--- src/rtl/thmn_weighted_bank.sv ---
// Bank of weighted NCL threshold gates with hysteresis, plus a per-channel monotonicity monitor and a DATA/NULL wavefront counter.
// Latency: one cycle from sampled x to y. No backpressure: en=0 freezes all state.
module thmn_weighted_bank #(
  parameter int              CH      = 1,
  parameter int              N       = 4,
  parameter int              W       = 4,
  parameter logic [N*W-1:0]  WEIGHTS = 16'h1122,
  parameter int              THRESH  = 4,
  parameter int              CNT_W   = 16
) (
  input  logic              clk,
  input  logic              rst,
  input  logic              en,
  input  logic [CH*N-1:0]   x,
  input  logic              vio_clr,
  output logic [CH-1:0]     y,
  output logic [CH-1:0]     vio,
  output logic              phase,
  output logic [CNT_W-1:0]  wave_cnt
);

  localparam int SUMW = $clog2(N * (2**W - 1) + 1);
  localparam logic [SUMW-1:0] THRESH_S = SUMW'(THRESH);

  typedef enum logic {
    S_NULL = 1'b0,
    S_DATA = 1'b1
  } state_t;

  logic [CH*N-1:0] x_q;
  logic [CH-1:0]   y_q;
  logic [CH-1:0]   vio_q;

  // Previous input sample feeds the monotonicity monitor.
  always_ff @(posedge clk) begin
    if (rst) begin
      x_q <= '0;
    end else if (en) begin
      x_q <= x;
    end
  end

  for (genvar k = 0; k < CH; k++) begin : g_ch
    logic [N-1:0]    xc;
    logic [N-1:0]    xqc;
    logic [SUMW-1:0] sum;
    logic            set_c;
    logic            clr_c;
    logic            viol;
    logic            y_r;
    logic            vio_r;

    assign xc  = x[k*N +: N];
    assign xqc = x_q[k*N +: N];

    always_comb begin
      sum = '0;
      for (int i = 0; i < N; i++) begin
        if (xc[i]) begin
          sum = sum + SUMW'(WEIGHTS[i*W +: W]);
        end
      end
    end

    // Zero-weight inputs still hold the gate set until every input returns to NULL.
    assign set_c = !y_r && (sum >= THRESH_S);
    assign clr_c = y_r && (xc == '0);
    assign viol  = y_r ? |(xc & ~xqc) : |(xqc & ~xc);

    always_ff @(posedge clk) begin
      if (rst) begin
        y_r   <= 1'b0;
        vio_r <= 1'b0;
      end else if (en) begin
        if (set_c) begin
          y_r <= 1'b1;
        end else if (clr_c) begin
          y_r <= 1'b0;
        end
        if (viol) begin
          vio_r <= 1'b1;
        end else if (vio_clr) begin
          vio_r <= 1'b0;
        end
      end
    end

    assign y_q[k]   = y_r;
    assign vio_q[k] = vio_r;
  end

  state_t           state;
  state_t           state_nxt;
  logic [CNT_W-1:0] cnt;
  logic [CNT_W-1:0] cnt_nxt;

  always_ff @(posedge clk) begin
    if (rst) begin
      state <= S_NULL;
      cnt   <= '0;
    end else if (en) begin
      state <= state_nxt;
      cnt   <= cnt_nxt;
    end
  end

  // A wavefront completes when the whole bank has returned to NULL after DATA.
  always_comb begin
    state_nxt = state;
    cnt_nxt   = cnt;
    case (state)
      S_NULL: begin
        if (&y_q) begin
          state_nxt = S_DATA;
        end
      end
      S_DATA: begin
        if (~|y_q) begin
          state_nxt = S_NULL;
          cnt_nxt   = cnt + CNT_W'(1);
        end
      end
      default: state_nxt = S_NULL;
    endcase
  end

  assign y        = y_q;
  assign vio      = vio_q;
  assign phase    = (state == S_DATA);
  assign wave_cnt = cnt;

endmodule
--- config.mk ---
export PLATFORM = ihp-sg13g2
export DESIGN_NAME = thmn_weighted_bank
export DESIGN_NICKNAME = d
export VERILOG_FILES = /design/src/rtl/thmn_weighted_bank.sv
export SDC_FILE = /design/constraint.sdc
export NUM_CORES = 1
export LEC_CHECK = 0
export ABC_AREA = 1
export BUFFER_PORTS_ARGS = -buffer_cell sg13g2_buf_2
export CORE_AREA = 18 18 96 115
export CTS_CLUSTER_SIZE = 8
export DETAILED_ROUTE_END_ITERATION = 10
export DIE_AREA = 0 0 114 133
export GPL_TIMING_DRIVEN = 0
export HOLD_SLACK_MARGIN = 0.08
export SETUP_SLACK_MARGIN = 0.15
export SLEW_MARGIN = 20
export SYNTH_ARGS = -nofsm -noshare
export SYNTH_HDL_FRONTEND = slang
export SYNTH_SLANG_ARGS = --single-unit
--- constraint.sdc ---
create_clock -name clk -period 1.5 [get_ports clk]
set_input_delay 0.225 -clock clk [delete_from_list [all_inputs] [get_ports clk]]
set_output_delay 0.225 -clock clk [all_outputs]
set_load 0.05 [all_outputs]
======== Word-level counts from Yosys, hierarchy flattened ========
Cells that the tools add are included.
Widths: inputs -> output; s select.
operators by class
  add/sub/neg operators ................... 4
  order comparisons ....................... 1
  mux-type cells .......................... 10
  bitwise gates (word level) .............. 5
  reductions and logical operators ........ 11
operators by type and width
  kind                   count
  $mux 6                 3
  $add 16x1->16 const B  1
  $add 6x1->6 const B    2
  $and 4x4->4            2
  $not 4->4              2
  $reduce_or 4->1        2
  $add 6x2->6 const B    1
  $ge 6x3->1 const B     1
  $mux 1                 6
  $logic_not 4->1        1
  $reduce_and 2->1       2
  $reduce_bool 2->1      2
  $reduce_and 3->1       1
  $logic_and 1x1->1      2
  $mux 2                 1
  $logic_not 1->1        1
  $not 1->1              1
storage, ports and cells
  register bits ........................... 23

======== Longest topological paths before layout ========
  depth after elaboration ................. 11
  gate-level depth with buffers ........... 11
  depth with buffers taken out ............ 10

======== Worst setup path after synthesis ========
No wires, ideal clock.
  path type ............................... reg-to-reg
  start ................................... register cnt[0], in the netlist wave_cnt[0]
  end ..................................... register cnt[15], in the netlist wave_cnt[15]
  arrival time ............................ 1.343 ns
  required time ........................... 1.381 ns
  path slack .............................. 0.038 ns
  stages on the path, launching flop included .. 10
  buffers on the path ..................... 0
  cell sequence ........................... dfrbpq_1 nand2_1 nor3_2 nand4_1 nor3_2 nand3_1 nor3_2 nand3_1 nand2b_2 nor2b_2
between the ends
  word-level cells in the longest chain between the ends .. 1
RTL lines
  what                      line  text
  start: declaration        94    logic [CNT_W-1:0] cnt;
  start signal: assignment  103   cnt <= cnt_nxt;
  $add 16x1->16             120   cnt_nxt = cnt + CNT_W'(1);
No other way between the ends.
A chain may end at the register's enable or synchronous reset.

======== Worst setup path after layout ========
  start ................................... register state, in the netlist phase
  end ..................................... register cnt[9], in the netlist wave_cnt[9]
between the ends
  word-level cells in the longest chain between the ends .. 1
RTL lines
  what                               line  text
  start: declaration                 92    state_t state;
  start signal: assignment           102   state <= state_nxt;
  $reduce_and 3->1 (no source line)  --
No other way between the ends.

==> flow_metrics.py <==
metrics = {
    "sta": {
        "period_share_pct": 87.9,
        "whs_ns": 0.159,
        "setup_viol": 0,
        "final.setup.worst_slack_ns": 0.181,
        "rsz0062_at_grt": "true",
        "worst_pin_slew_ns": 0.186,
        "skew_ns": 0.00709,
        "min_period_ns": 1.32,
        "fmax_mhz": 758,
        "hold_viol_final": 0,
        "relSlewSlack_pct": 92.6,
        "slew_viol_final": 0,
        "drv_fanout": 0,
    },
    "die": {
        "die_h_microns": 133,
        "core_sq_um": 7350,
        "die_x_microns": 114,
        "dieArea_sq_um": 15200,
        "io_pins": 27,
        "start_util_pct": 28.9,
        "row_count": 25,
        "taps": 0,
    },
    "logic_synthesis": {
        "syn_avg_cell_area_sq_um": 15.3,
        "synth_top_area_share_pct": 53.1,
        "synthXorXnorAreaFrac_pct": 0,
        "ys_ff_latch": 23,
        "syn-instance-count": 139,
        "yosys-top-cells-area": "dfrbpq_1 (53%), nor2_1 (9.2%), nor3_1 (7.7%), inv_1 (5.6%), nand2_1 (4.1%)",
        "synth_ff_type": "dfrbpq_1",
        "ys_seq_area_share_pct": 53.1,
        "synth_comb_area_leader": "simple AND/OR/NAND/NOR gates",
        "synth.most_common_cell": "nor2_1",
        "netlist_area_sq_um": 2120,
        "yosys_warnings": 1,
        "yosys-top-cells-count": "nor2_1 (27), dfrbpq_1 (23), inv_1 (22)",
        "synth_compound_area_share_pct": 5.47,
        "synth-simple-area-share_pct": 31.5,
        "synth_area_leader_cell": "dfrbpq_1",
        "yosysUniqueCellTypes": 23,
        "muxShareOfSynthArea_pct": 0,
    },
    "layout": {
        "syn2layout_area_growth_pct": 35.9,
        "multi_input_area_sq_um": 838,
        "ff_latch_area_sq_um": 1140,
        "fillCellCount": 502,
        "antenna_cells": 0,
        "drive_above_1_share_pct": 29.1,
        "final_nets": 227,
    },
    "status": {
        "run_status": "completed",
    },
    "pwr": {
        "p_per_area_nw_per_um2": 425,
        "leakage_nw": 284,
        "clockPowerShare_pct": 23.2,
        "sw_frac_of_total_pct": 16.8,
        "pwr-share-comb_pct": 7.3,
        "irDropWorstVdd_mv": 3.73,
        "netSwitchingPower_uw": 205,
        "intPower_mw": 1.02,
        "p_seq_share_pct": 69.5,
    },
    "routing": {
        "antenna_left": 0,
        "via_per_inst": 4.85,
        "via_count": 1068,
        "dr.pass1.iters": 4,
        "drc": 0,
        "wl_per_cell_microns": 19.4,
        "first_iter_violations": 53,
        "drt-total-wl_microns": 4280,
    },
    "critical_path": {
        "cp.required_ns": 1.57,
        "crit_path_end_kind": "register",
        "crit_arrival_ns": 1.39,
        "critical_path.max_fanout": 3,
        "criticalPathCategory": "reg2reg",
        "worstSetupStartpointType": "register",
        "r2r_cells": 14,
    },
    "clock_network": {
        "cts_buffers": 5,
        "cts_buffer_depth": 2,
        "cts_tree": "built",
        "htree_num_levels": 2,
        "cts-root-buf": "buf_4",
        "worstSkewPairLatency_ns": 0.20,
        "clkTransAtPathRegs_ns": 0.05,
        "cts_sinks": 23,
    },
    "run": {
        "drv_cap": 0,
    },
    "placed_design": {
        "numPortBuffers": 25,
        "place_congestion": 0.457,
        "post-place-ws_ns": -0.310,
        "dp_hpwl_microns": 3040,
    },
    "worst_hold_path": {
        "hp-class": "in2reg",
        "hold_path_depth": 2,
    },
    "grt": {
        "antenna_found_initial": 0,
        "track_usage_pct": 4.02,
        "grt_pass1_wl_microns": 6660,
        "first_global_vias": 1093,
        "grt-ovfl-total": 0,
        "grt_max_degree": 9,
    },
}
[worst max-delay path: stages, from the launching register on]
cell      delay [ns]
dfrbpq_2        0.20
inv_2           0.03
nor3_2          0.09
nand4_1         0.12
buf_2           0.11
nor3_2          0.09
buf_1           0.09
buf_1           0.06
buf_1           0.06
buf_1           0.06
buf_2           0.08
nand2_2         0.05
inv_2           0.04
nor2_2          0.03
nor3_2          0.08
[sequential cells by signal (all words and copies together) (netlist names)]
name	count
phase	1
wave_cnt	16
vio	1
y	1
g_ch.xqc	4
[power by group through the flow]
stage | Combinational (mW) | Sequential [mW] | Clock, mW
global placement | 0.0771 | 0.865 | 0
detailed placement | 0.0803 | 0.865 | 0
CTS | 0.0838 | 0.853 | 0.293
floorplan | 0.0423 | 0.878 | 0
global route | 0.0996 | 0.851 | 0.322
finish | 0.0894 | 0.852 | 0.284
[cell usage in the layout (no fill, tap or decap), types with 2 or more instances in the layout]
cell and n:
buf_2 29, dfrbpq_2 6, nand4_1 3, nand2_1 10
inv_2 4, nand2_2 2, inv_1 20, buf_4 5
nor2b_1 2, buf_1 25, tiehi 23, dfrbpq_1 17
nand3_1 5, nor2_1 22, o21ai_1 4, nor2_2 5
nor3_2 8, a21oi_1 6, nor3_1 14
[kinds of logic after synthesis]
logic type             Yosys count
and+or+nand+nor                 76
buffers and inverters           27
DFF                             23
AOI/OAI and AO/OA               12
other                            1
[through the flow]
step / setup TNS, ns / utilization, % / power, mW / cell area (sq um) / instances
6_report: 0 / 39.3 / 1.23 / 2880 / 220
5_1_grt: 0 / 39.3 / 1.27 / 2880 / 220
3_3_place_gp: -0.0205 / 34.3 / 0.942 / 2520 / 186
4_1_cts: 0 / 37.4 / 1.23 / 2750 / 210
2_1_floorplan: 0 / - / 0.920 / 2290 / 161
3_5_place_dp: -0.943 / 34.6 / 0.945 / 2540 / 189
[layout make-up]
cell class / instances / share of cell area (%)
tie: 23 / 5.79
multi-input combinational: 88 / 29.1
clock inverter: 1 / 0.189
timing repair buffer: 51 / 15.2
buffer: 3 / 2.08
sequential: 23 / 39.4
clock buffer: 7 / 3.02
inverter: 24 / 5.22
[final timing paths]
kind | startpoint | endpoint | slack, ns
max | phase | wave_cnt[9] | 0.18
min reg2reg | vio | vio | 0.31
min | en | g_ch[0].xqc[0] | 0.16
max reg2reg | phase | wave_cnt[9] | 0.18
[metal layers]
layer / part of all wire [%] / routed length [microns] / up-vias / global-route usage, %
Metal1: - / - / 609 / -
Metal2: 61 / 2600 / 445 / 10.9
Metal3: 38 / 1630 / 14 / 5.74
Metal4: 1.1 / 47 / 0 / 0
Metal5: 0 / 0 / - / 0
[timing repair]
| action | 4_1_cts | 5_1_grt |
|---|---|---|
| cloned | 0 | 0 |
| hold buffers | 0 | 0 |
| gates resized for setup | 4 | 16 |
| pin swaps | 8 | 9 |
| setup buffers | 13 | 10 |
| setup endpoints to repair | 5 | 10 |
No activity file was read; power rests on OpenSTA's default activity.
